File: src/rtl/arc4_pkg.sv
// Shared definitions for the ARC4 datapath stages (S-array init and key scheduling).
package arc4_pkg;

  // Size of the S permutation array; all index arithmetic wraps at this value.
  localparam int S_SIZE = 256;

  // Each key-scheduling step visits six states: read i, wait, read j, wait, write i, write j.
  localparam int KSA_CYCLES_PER_I = 6;

  typedef enum logic [2:0] {
    IDLE,
    RD_I,
    WT_I,
    RD_J,
    WT_J,
    WR_I,
    WR_J
  } ksa_state_t;

endpackage

File: src/rtl/ksa.sv
// ARC4 key-scheduling stage: permutes the identity-filled S memory in place
// using the latched key, one swap per index over six clock cycles.
module ksa
  import arc4_pkg::*;
#(
  parameter int KEYLEN = 3
) (
  input  logic                clk,
  input  logic                rst_n,
  input  logic                en,
  output logic                rdy,
  input  logic [8*KEYLEN-1:0] key,
  output logic [7:0]          addr,
  input  logic [7:0]          rddata,
  output logic [7:0]          wrdata,
  output logic                wren
);

  localparam int KIW = (KEYLEN > 1) ? $clog2(KEYLEN) : 1;
  localparam logic [7:0] LAST_I = 8'(S_SIZE - 1);
  localparam logic [KIW-1:0] LAST_K = KIW'(KEYLEN - 1);

  ksa_state_t          state_q;
  logic [7:0]          i_q;
  logic [7:0]          j_q;
  logic [7:0]          si_q;
  logic [7:0]          sj_q;
  logic [7:0]          addr_q;
  logic                wren_q;
  logic                rdy_q;
  logic [KIW-1:0]      keyIdx_q;
  logic [8*KEYLEN-1:0] key_q;
  logic [7:0]          j_d;

  // Key byte selected by the rolling i-mod-KEYLEN counter; byte 0 is the MSB of the key.
  function automatic logic [7:0] keyByte(input logic [8*KEYLEN-1:0] k,
                                         input logic [KIW-1:0] idx);
    logic [7:0] b;
    b = '0;
    for (int n = 0; n < KEYLEN; n++) begin
      if (idx == KIW'(n)) begin
        b = k[8*(KEYLEN-1-n) +: 8];
      end
    end
    return b;
  endfunction

  // Next j, formed while S[i] is arriving on rddata during WT_I; wraps mod 256.
  always_comb begin
    j_d = j_q + rddata + keyByte(key_q, keyIdx_q);
  end

  // Sequencer: each state prepares the registered memory controls for the state it enters.
  always_ff @(posedge clk or negedge rst_n) begin
    if (!rst_n) begin
      state_q  <= IDLE;
      rdy_q    <= 1'b1;
      wren_q   <= 1'b0;
      addr_q   <= '0;
      i_q      <= '0;
      j_q      <= '0;
      si_q     <= '0;
      sj_q     <= '0;
      keyIdx_q <= '0;
      key_q    <= '0;
    end else begin
      case (state_q)
        IDLE: begin
          if (en) begin
            key_q    <= key;
            i_q      <= '0;
            j_q      <= '0;
            keyIdx_q <= '0;
            rdy_q    <= 1'b0;
            wren_q   <= 1'b0;
            addr_q   <= '0;
            state_q  <= RD_I;
          end
        end
        RD_I: begin
          state_q <= WT_I;
        end
        WT_I: begin
          si_q    <= rddata;
          j_q     <= j_d;
          addr_q  <= j_d;
          state_q <= RD_J;
        end
        RD_J: begin
          state_q <= WT_J;
        end
        WT_J: begin
          sj_q    <= rddata;
          addr_q  <= i_q;
          wren_q  <= 1'b1;
          state_q <= WR_I;
        end
        WR_I: begin
          addr_q  <= j_q;
          state_q <= WR_J;
        end
        WR_J: begin
          wren_q <= 1'b0;
          if (i_q == LAST_I) begin
            rdy_q   <= 1'b1;
            addr_q  <= '0;
            state_q <= IDLE;
          end else begin
            i_q      <= i_q + 8'd1;
            keyIdx_q <= (keyIdx_q == LAST_K) ? '0 : keyIdx_q + 1'b1;
            addr_q   <= i_q + 8'd1;
            state_q  <= RD_I;
          end
        end
        default: begin
          rdy_q   <= 1'b1;
          wren_q  <= 1'b0;
          state_q <= IDLE;
        end
      endcase
    end
  end

  // Write data is S[j] into slot i, then S[i] into slot j; both halves come straight from
  // the latched bytes so no separate data register is needed.
  always_comb begin
    wrdata = (state_q == WR_J) ? si_q : sj_q;
  end

  assign addr = addr_q;
  assign wren = wren_q;
  assign rdy  = rdy_q;

endmodule
File: config.mk
export PLATFORM = asap7
export DESIGN_NAME = ksa
export DESIGN_NICKNAME = d
export VERILOG_FILES = /design/src/rtl/arc4_pkg.sv /design/src/rtl/ksa.sv
export SDC_FILE = /design/constraint.sdc
export NUM_CORES = 1
export LEC_CHECK = 0
export BUFFER_PORTS_ARGS = -buffer_cell BUFx4_ASAP7_75t_R
export CORE_MARGIN = 0.75
export CORE_UTILIZATION = 46
export CORNER = TC
export CTS_CLUSTER_SIZE = 8
export DETAILED_ROUTE_END_ITERATION = 8
export GPL_ROUTABILITY_DRIVEN = 0
export PLACE_DENSITY = 0.74
export SYNTH_ARGS = -nofsm -noshare
export SYNTH_HDL_FRONTEND = slang
export SYNTH_SLANG_ARGS = --single-unit
export TNS_END_PERCENT = 20
File: constraint.sdc
# times in ps, capacitances in fF
create_clock -name clk -period 490 [get_ports clk]
set_input_delay 98 -clock clk [delete_from_list [all_inputs] [get_ports clk]]
set_output_delay 98 -clock clk [all_outputs]
set_load 2 [all_outputs]
==> results of run 1 <==
[worst min-delay path by stage]
stage	to	slack [ps]	cells after the start	from
4_1_cts	key_q[0]	58	2	key[0]
3_5_place_dp	addr[4]	59	1	addr[4]
3_3_place_gp	addr[4]	57	1	addr[4]
5_1_grt	key_q[0]	54	2	key[0]
6_report	addr[2]	57	1	addr[2]
2_1_floorplan	addr[4]	55	1	addr[4]
[Yosys cell counts]
| cell type | instances | area [µm²] |
|---|---|---|
| OR2x2 | 8 | 0.6998 |
| BUFx6f | 3 | 0.4374 |
| OA21x2 | 11 | 1.123 |
| NAND3x1 | 1 | 0.1604 |
| MAJx2 | 3 | 0.3937 |
| OAI22x1 | 3 | 0.4374 |
| OR3x1 | 16 | 1.400 |
| OR5x1 | 1 | 0.1166 |
| AO22x1 | 1 | 0.1312 |
| XOR2x2 | 2 | 0.3208 |
| AND4x1 | 2 | 0.2041 |
| OR4x1 | 2 | 0.2041 |
| AO32x1 | 8 | 0.9331 |
| INVx3 | 1 | 0.07290 |
| OA22x2 | 1 | 0.1458 |
| NOR2x1 | 40 | 3.499 |
| AOI211x1 | 2 | 0.3499 |
| AOI221x1 | 1 | 0.2041 |
| AO221x1 | 2 | 0.2916 |
| AND3x2 | 1 | 0.1021 |
| AND3x1 | 13 | 1.137 |
| AOI21x1 | 15 | 1.750 |
| DFFASRHQNx1 | 71 | 26.91 |
| AND2x2 | 22 | 1.925 |
| TIEHIx1 | 1 | 0.04374 |
| AO21x1 | 55 | 4.811 |
| BUFx2 | 21 | 1.531 |
| INVx1 | 43 | 1.881 |
| OAI21x1 | 12 | 1.400 |
| OA211x2 | 8 | 0.9331 |
| AND5x1 | 1 | 0.1166 |
| FAx1 | 8 | 1.633 |
| XNOR2x2 | 10 | 1.604 |
| AO22x2 | 1 | 0.1458 |
| OA222x2 | 2 | 0.3499 |
| NAND2x1 | 21 | 1.837 |
| AOI22x1 | 4 | 0.5832 |
[area by class of cell]
type	count	area, µm²	share of cell area, %
Clock buffer	14	1.618	2.266
Timing Repair Buffer	63	6.269	8.779
Sequential cell	71	26.91	37.69
Tie cell	71	3.106	4.349
Multi-Input combinational cell	277	28.94	40.53
Clock inverter	2	0.1458	0.2042
Inverter	44	1.968	2.756
Tap cell	84	2.449	3.430
[cells by family (layout without fill, tap and decap cells)]
family                     Yosys count  count (layout)
xor gates and xnor gates            12              12
adders and majority gates           11              11
buffers and inverters               68             123
other                                1              71
AOI/OAI and AO/OA                  126             126
and+or+nand+nor                    128             128
DFF                                 71              71
[cell usage in the layout (no fill, tap or decap), types with 3 or more instances in the layout]
cell and instances:
AOI21x1 15, OR3x1 16, NAND2x1 21, BUFx4 61
AND2x2 22, AOI22x1 4, FAx1 8, XNOR2x2 10
INVx3 3, AO21x1 55, NOR2x1 40, OA211x2 8
OAI22x1 3, OA21x2 11, DFFASRHQNx1 71, TIEHIx1 71
MAJx2 3, INVx1 42, AND3x1 13, BUFx3 11
AO32x1 8, OR2x2 8, OAI21x1 12
[worst max-delay path, stage by stage, from the launching register on]
cell,delay [ps]
DFFASRHQNx1,74
INVx2,26
NAND2x1,12
AO32x1,37
FAx1,99
FAx1,55
INVx1,19
MAJx2,34
OAI21x1,17
AND5x1,45
OR4x1,19
OA21x2,21
[per-stage QoR]
stage / hold slack, ps / setup WS (ps) / cell area (µm²) / std cells
floorplan: 55.17 / 0.1254 / 62.90 / 487
global placement: 57.39 / 31.01 / 69.65 / 610
detailed placement: 58.58 / 20.53 / 69.65 / 610
CTS: 57.92 / 15.07 / 71.41 / 626
global route: 54.20 / 1.904 / 71.41 / 626
finish: 57.17 / 14.80 / 71.41 / 626
[sequential cells by signal, indices dropped and copies added, names as in the netlist]
name	cells
j_q	8
state_q	3
keyIdx_q	2
wren	1
rdy	1
i_q	8
si_q	8
sj_q	8
key_q	24
addr	8
[layer usage]
metal  GRT usage, %  part of all wire [%]  vias to the layer above
M1                -                     -                     1560
M2            20.99                    39                     2339
M3            17.07                    48                      240
M4            2.395                   8.8                       40
M5            3.520                   3.7                        0
M6                0                     0                        0
M7                0                     0                        -
[report_power, final]
part	total (µW)	switching, µW	internal [µW]
sequential	332	62.6	269
combinational	689	350	339
clock	120	59.0	60.6
total	1140	472	669
==> results.cfg, run 1 <==
[power]
p_total_uw = 1141
ir_drop_mv = 4.049
powerDensity_mw_per_mm2 = 15980
power.leakage_uw = 0.04696

[clock_tree]
cts_tree = built
cts_buffers = 9
postCtsSetupBuffers = 0
cts_buffer_depth = 2
cts_root_buf = BUFx4
clock-sinks = 71
hold_buffers = 0
cts_resized = 0
clk_pin_slew_worst_paths_ps = 22
htreeDepth = 3
clock_latency_ps = 63

[global_route]
grtUsageTotal_pct = 8.898
grt_max_degree = 72
grt_pass1_vias = 3883
grt_pass1_wl_mm = 1.853
gr-total-overflow = 0

[floorplan]
fp.dieW_um = 12.90
start_util_pct = 46.30
coreArea_um2 = 129.2
dieArea_um2 = 166.5
die_h_um = 12.90
ios = 53
placementRows = 42

[timing]
rsz0062_at_grt = false
finClkSkew_ps = 4.051
setup_viol = 0
relSlewSlack_pct = 42.21
finalMaxSlewViolations = 0
layout_min_cycle_time_ps = 475.2
max_freq_ghz = 2.104
worstMarginPinSlew_ps = 184.9
timing.final.crit_share_pct = 96.98
hold_viol_final = 0
setup_tns_ps = 0

[detailed_routing]
wl_per_cell_um = 1.818
route.m3.wl_um = 550
via_per_inst = 6.676
first_iter_violations = 143
drtAntennaViolNets = 0
wl_m2_um = 444
vias = 4179
routed_wl_mm = 1.138
dr.pass1.iters = 4
wl_m4_um = 100
drc = 0

[yosys]
synth_comb_area_leader = compound AO/OA/AOI/OAI gates
syn-cell-area_um2 = 59.82
yosys.area_share.simple_pct = 19.06
synthXorXnorAreaFrac_pct = 3.217
ys_seq_area_share_pct = 44.99
syn_area_per_cell_um2 = 0.1435
yosysWarnings = 1
synth-compound-area-share_pct = 22.72
synthDistinctLibCells = 37
synth_adder_area_share_pct = 3.388
ys_seq_elements = 71
synthCells = 417

[cells_and_area]
final_net_count = 580
diodes = 0
syn_to_final_growth_pct = 19.38
final_util_pct = 55.27
layout-drive-gt1-share_pct = 27.68
fill_cells = 702

[setup_path]
required_ps = 536
critPathCapture = addr[7]
r2r_setup_slack_ps = 15
r2r-end = addr[7]
startpoint = keyIdx_q[1]
crit_fanout = 5
end_kind = flop
critPathArrivalTime_ps = 521
startpoint_type = flop
worstSetupPathType = reg -> reg
rr_worst_depth = 11
r2r-start = keyIdx_q[1]

[placed_design]
dp_hpwl_um = 864.1
port_buffers = 52

[hold_path]
hp-class = reg -> reg

[run_status]
status = finished, final reports clean

[run]
max-cap-violations = 0
No activity file was read; power rests on OpenSTA's default activity.
==> run 2: changes to the inputs <==
--- a/config.mk
+++ b/config.mk
@@ -6,13 +6,16 @@
 export NUM_CORES = 1
 export LEC_CHECK = 0
 export BUFFER_PORTS_ARGS = -buffer_cell BUFx4_ASAP7_75t_R
+export CELL_PAD_IN_SITES_DETAIL_PLACEMENT = 1
+export CELL_PAD_IN_SITES_GLOBAL_PLACEMENT = 1
 export CORE_MARGIN = 0.75
-export CORE_UTILIZATION = 46
+export CORE_UTILIZATION = 44
 export CORNER = TC
+export CTS_BUF_LIST = BUFx4_ASAP7_75t_R
 export CTS_CLUSTER_SIZE = 8
 export DETAILED_ROUTE_END_ITERATION = 8
 export GPL_ROUTABILITY_DRIVEN = 0
-export PLACE_DENSITY = 0.74
+export PLACE_DENSITY = 0.84
 export SYNTH_ARGS = -nofsm -noshare
 export SYNTH_HDL_FRONTEND = slang
 export SYNTH_SLANG_ARGS = --single-unit
==> results.cfg, run 2 (synthesis results as in run 1) <==
[clock_tree]
cts_buffer_depth = 2
clock-sinks = 71
cts_buffers = 9
hold_buffers = 0
clock_latency_ps = 64
htreeDepth = 3
cts_resized = 0
cts_tree = built
cts_root_buf = BUFx4
clk_pin_slew_worst_paths_ps = 22

[setup_path]
critPathCapture = addr[7]
rr_worst_depth = 12
startpoint_type = flop
startpoint = keyIdx_q[1]
r2r-start = keyIdx_q[1]
r2r_setup_slack_ps = 17
end_kind = flop
r2r-end = addr[7]
critPathArrivalTime_ps = 520
required_ps = 537
crit_fanout = 4
worstSetupPathType = reg -> reg

[global_route]
grt_pass1_wl_mm = 2.071
grtUsageTotal_pct = 9.441
grt_max_degree = 72
grt_pass1_vias = 4183
gr-total-overflow = 0

[power]
powerDensity_mw_per_mm2 = 16080
ir_drop_mv = 3.808
power.leakage_uw = 0.04696

[floorplan]
die_h_um = 13.16
ios = 53
dieArea_um2 = 173.2
fp.dieW_um = 13.16
start_util_pct = 45.44
coreArea_um2 = 131.7
placementRows = 42

[detailed_routing]
drtAntennaViolNets = 0
first_iter_violations = 103
dr.pass1.iters = 4
drc = 0
vias = 4293
via_per_inst = 6.825
routed_wl_mm = 1.283
wl_per_cell_um = 2.040

[timing]
whs_ps = 57.01
finalMaxSlewViolations = 0
setup_ws_ps = 16.55
layout_min_cycle_time_ps = 473.5
worstMarginPinSlew_ps = 177.8
hold_viol_final = 0
max_freq_ghz = 2.112
finClkSkew_ps = 3.991
relSlewSlack_pct = 44.43
setup_tns_ps = 0
timing.final.crit_share_pct = 96.62
setup_viol = 0

[cells_and_area]
fin_area_um2 = 71.46
largest_register_ffs = 24
fill_cells = 933
layout_common_cells = DFFASRHQNx1, TIEHIx1, BUFx4
syn_to_final_growth_pct = 19.45
largest-register = key_q
diodes = 0
final_net_count = 583
layout-drive-gt1-share_pct = 28.07
final_util_pct = 54.27

[run_status]
status = finished, final reports clean

[run]
max-cap-violations = 0

[placed_design]
dp_hpwl_um = 972
port_buffers = 52
pre_cts_ws_ps = 10.78
dpl_cell_area_um2 = 69.65

[hold_path]
hp-class = reg -> reg
[run 2: cell count changes in the layout (fill, tap and decap cells not counted)]
cell and change:
INVx2 +2, INVx3 -2, BUFx3 +3, BUFx8 -2, BUFx2 -2, BUFx4 +5, BUFx10 -1
[run 2: area by class of cell]
cell class,instances,area (µm²),share of cell area [%]
Clock buffer,14,1.429,2.000
Clock inverter,2,0.1166,0.1632
Inverter,44,1.968,2.755
Multi-Input combinational cell,277,28.94,40.50
Sequential cell,71,26.91,37.67
Tap cell,84,2.449,3.428
Tie cell,71,3.106,4.346
Timing Repair Buffer,66,6.532,9.141
[run 2: critical path, cell delays in order, from the launching register on]
cell	delay, ps
DFFASRHQNx1	75
BUFx3	33
NAND2x1	12
AO32x1	32
FAx1	74
OR2x2	42
FAx1	30
INVx1	18
MAJx2	33
OAI21x1	18
AND5x1	47
OR4x1	21
OA21x2	22
[run 2: through the flow]
stage / instances / power, µW
finish: 629 / 1149
global route: 629 / 1196
CTS: 626 / 1144
detailed placement: 610 / 1036
global placement: 610 / 1019
floorplan: 487 / 920.5
[run 2: worst min-delay path by stage]
stage | from | to | slack (ps) | cells past startpoint
3_3_place_gp | addr[4] | addr[4] | 57 | 1
6_report | addr[4] | addr[4] | 57 | 1
2_1_floorplan | addr[4] | addr[4] | 55 | 1
4_1_cts | addr[4] | addr[4] | 57 | 1
3_5_place_dp | addr[4] | addr[4] | 58 | 1
5_1_grt | key[16] | key_q[16] | 54 | 2
[run 2: metal layers]
metal / wire length [µm] / global-route usage, % / up-vias
M6: 0 / 0 / 0
M1: - / - / 1566
M7: 0 / 0 / -
M5: 43 / 3.518 / 0
M4: 86 / 2.465 / 40
M2: 486 / 20.63 / 2459
M3: 666 / 19.55 / 228
[run 2: where the power goes]
group	internal (µW)	leakage, µW	switching (µW)
Clock	51.8	0.00177	56.8
Combinational	346	0.0335	362
Sequential	269	0.0117	63.2
Total	667	0.0470	482
[run 2: what timing repair did]
action / in CTS / in global routing
hold endpoints to repair: 0 / 0
endpoints found under the setup margin: 0 / 2
setup buffers: 0 / 3
==> run 3: changes to the inputs <==
--- a/config.mk
+++ b/config.mk
@@ -16,6 +16,7 @@
 export DETAILED_ROUTE_END_ITERATION = 8
 export GPL_ROUTABILITY_DRIVEN = 0
 export PLACE_DENSITY = 0.84
+export SKIP_LAST_GASP = 1
 export SYNTH_ARGS = -nofsm -noshare
 export SYNTH_HDL_FRONTEND = slang
 export SYNTH_SLANG_ARGS = --single-unit
==> constraint.sdc (replaced) <==
# times in ps, capacitances in fF
create_clock -name clk -period 490 [get_ports clk]
set_input_delay 98 -clock clk [delete_from_list [all_inputs] [get_ports clk]]
set_output_delay 98 -clock clk [all_outputs]
set_load 5 [all_outputs]
==> results.cfg, run 3 (synthesis results as in run 1) <==
[hold_path]
whs_endpoint = addr[2]
hold_depth = 1
min_from = addr[2]
hp-class = reg -> reg

[detailed_routing]
drtAntennaViolNets = 0
routed_wl_mm = 1.227
first_iter_violations = 74
vias = 4204
wl_per_cell_um = 1.948
via_per_inst = 6.673
dr.pass1.iters = 4
drc = 0

[setup_path]
startpoint_type = flop
path_cells = INVx2, NAND2x1, AO32x1, FAx1, OR2x2, FAx1, INVx1, MAJx2, OAI21x1, AND5x1, OR4x1, OA21x2
end_kind = flop
worstSetupPathType = reg -> reg
slowest_delay_ps = 74
cpMostUsedCell = FAx1
rr_worst_depth = 12
r2r_setup_slack_ps = 16
r2r-start = keyIdx_q[1]
r2r-end = addr[7]
cp_slowest_cell = DFFASRHQNx1
crit_fanout = 7
critPathArrivalTime_ps = 521
crit_family = adder cells
path_buf_inv = 2
required_ps = 537

[timing]
rsz0062_at_grt = false
timing.final.crit_share_pct = 96.71
setup_tns_ps = 0
finClkSkew_ps = 3.876
layout_min_cycle_time_ps = 473.9
max_freq_ghz = 2.110
hold_viol_final = 0
finalMaxSlewViolations = 0
relSlewSlack_pct = 42.41
setup_viol = 0
worstMarginPinSlew_ps = 184.3

[run_status]
status = finished, final reports clean

[power]
power.leakage_uw = 0.04700
comb_power_share_pct = 62.3
p_seq_share_pct = 28.9
p_int_uw = 657.8
ir_drop_mv = 4.260
pwr-share-clk_pct = 8.8
p_sw_share_pct = 43.49
p_sw_uw = 506.3
powerDensity_mw_per_mm2 = 16290

[global_route]
gr-total-overflow = 0
grt_pass1_vias = 4004
grt_pass1_wl_mm = 2.034
grtUsageTotal_pct = 9.129
grt_max_degree = 72

[cells_and_area]
diodes = 0
largest-register = key_q
layout_common_cells = DFFASRHQNx1, TIEHIx1, BUFx4
final_util_pct = 54.26
largest_register_ffs = 24
final_net_count = 584
layout-drive-gt1-share_pct = 28.21
syn_to_final_growth_pct = 19.42

[floorplan]
placementRows = 42
start_util_pct = 45.44
die_h_um = 13.16
dieArea_um2 = 173.2
ios = 53
coreArea_um2 = 131.7
fp.dieW_um = 13.16

[clock_tree]
hold_buffers = 0
clk_pin_slew_worst_paths_ps = 22
cts_buffers = 9
clock-sinks = 71
cts_tree = built
cts_buffer_depth = 2
cts_root_buf = BUFx4
clock_latency_ps = 64
htreeDepth = 3

[placed_design]
dp_hpwl_um = 945.8
port_buffers = 52

[run]
max-cap-violations = 0
-- run 3: how the worst max path moves through the flow --
stage | end | slack (ps) | depth (start not counted) | start
detailed placement | addr[7] | 16 | 12 | keyIdx_q[1]
floorplan | addr[7] | 3 | 13 | keyIdx_q[1]
finish | addr[7] | 16 | 12 | keyIdx_q[1]
CTS | addr[7] | 11 | 11 | keyIdx_q[1]
global route | addr[7] | 3 | 12 | keyIdx_q[1]
global placement | addr[7] | 31 | 12 | keyIdx_q[1]
-- run 3: power groups by stage --
stage          Sequential, µW  Combinational [µW]  Clock, µW
5_1_grt                   342                 760        111
3_5_place_dp              341                 718          0
6_report                  336                 726        102
2_1_floorplan             321                 626          0
3_3_place_gp              339                 706          0
4_1_cts                   336                 720        105
-- run 3: what timing repair did --
action                     4_1_cts  5_1_grt
setup endpoints to repair        0        1
setup buffers                    0        5
gates resized for setup          0        0
-- run 3: layout make-up --
type	instances	area [µm²]
Fill cell	945	60.22
Multi-Input combinational cell	277	28.94
Sequential cell	71	26.91
Timing Repair Buffer	67	6.619
Tie cell	71	3.106
Tap cell	84	2.449
Inverter	44	1.968
Clock buffer	11	1.123
Clock inverter	5	0.3208
-- run 3: per-layer routing --
layer  track usage, %  routed length [µm]  vias to the layer above
M7                  0                   0                        -
M6                  0                   0                        0
M5              2.848                  35                        0
M4              2.374                  77                       34
M3              17.60                 612                      225
M2              22.03                 502                     2377
M1                  -                   -                     1568
-- run 3: metrics by stage --
stage	instances	setup WS, ps	hold WS (ps)	area [µm²]	total power [µW]
CTS	625	11.49	56.99	71.00	1161
detailed placement	609	16.22	58.19	69.56	1059
global placement	609	31.17	56.99	69.56	1045
floorplan	487	2.942	55.17	62.90	947.2
global route	630	3.127	53.80	71.44	1213
finish	630	16.12	57.16	71.44	1164
-- run 3: worst register-to-register path: cells and delay by family (launching register included) --
family	cells	stage delay [ps]
adder cells (fa/ha/maj)	3	140
AO/OA/AOI/OAI	3	77
AND/OR/NAND/NOR	4	119
flip-flops	1	74
buffers and inverters	2	46
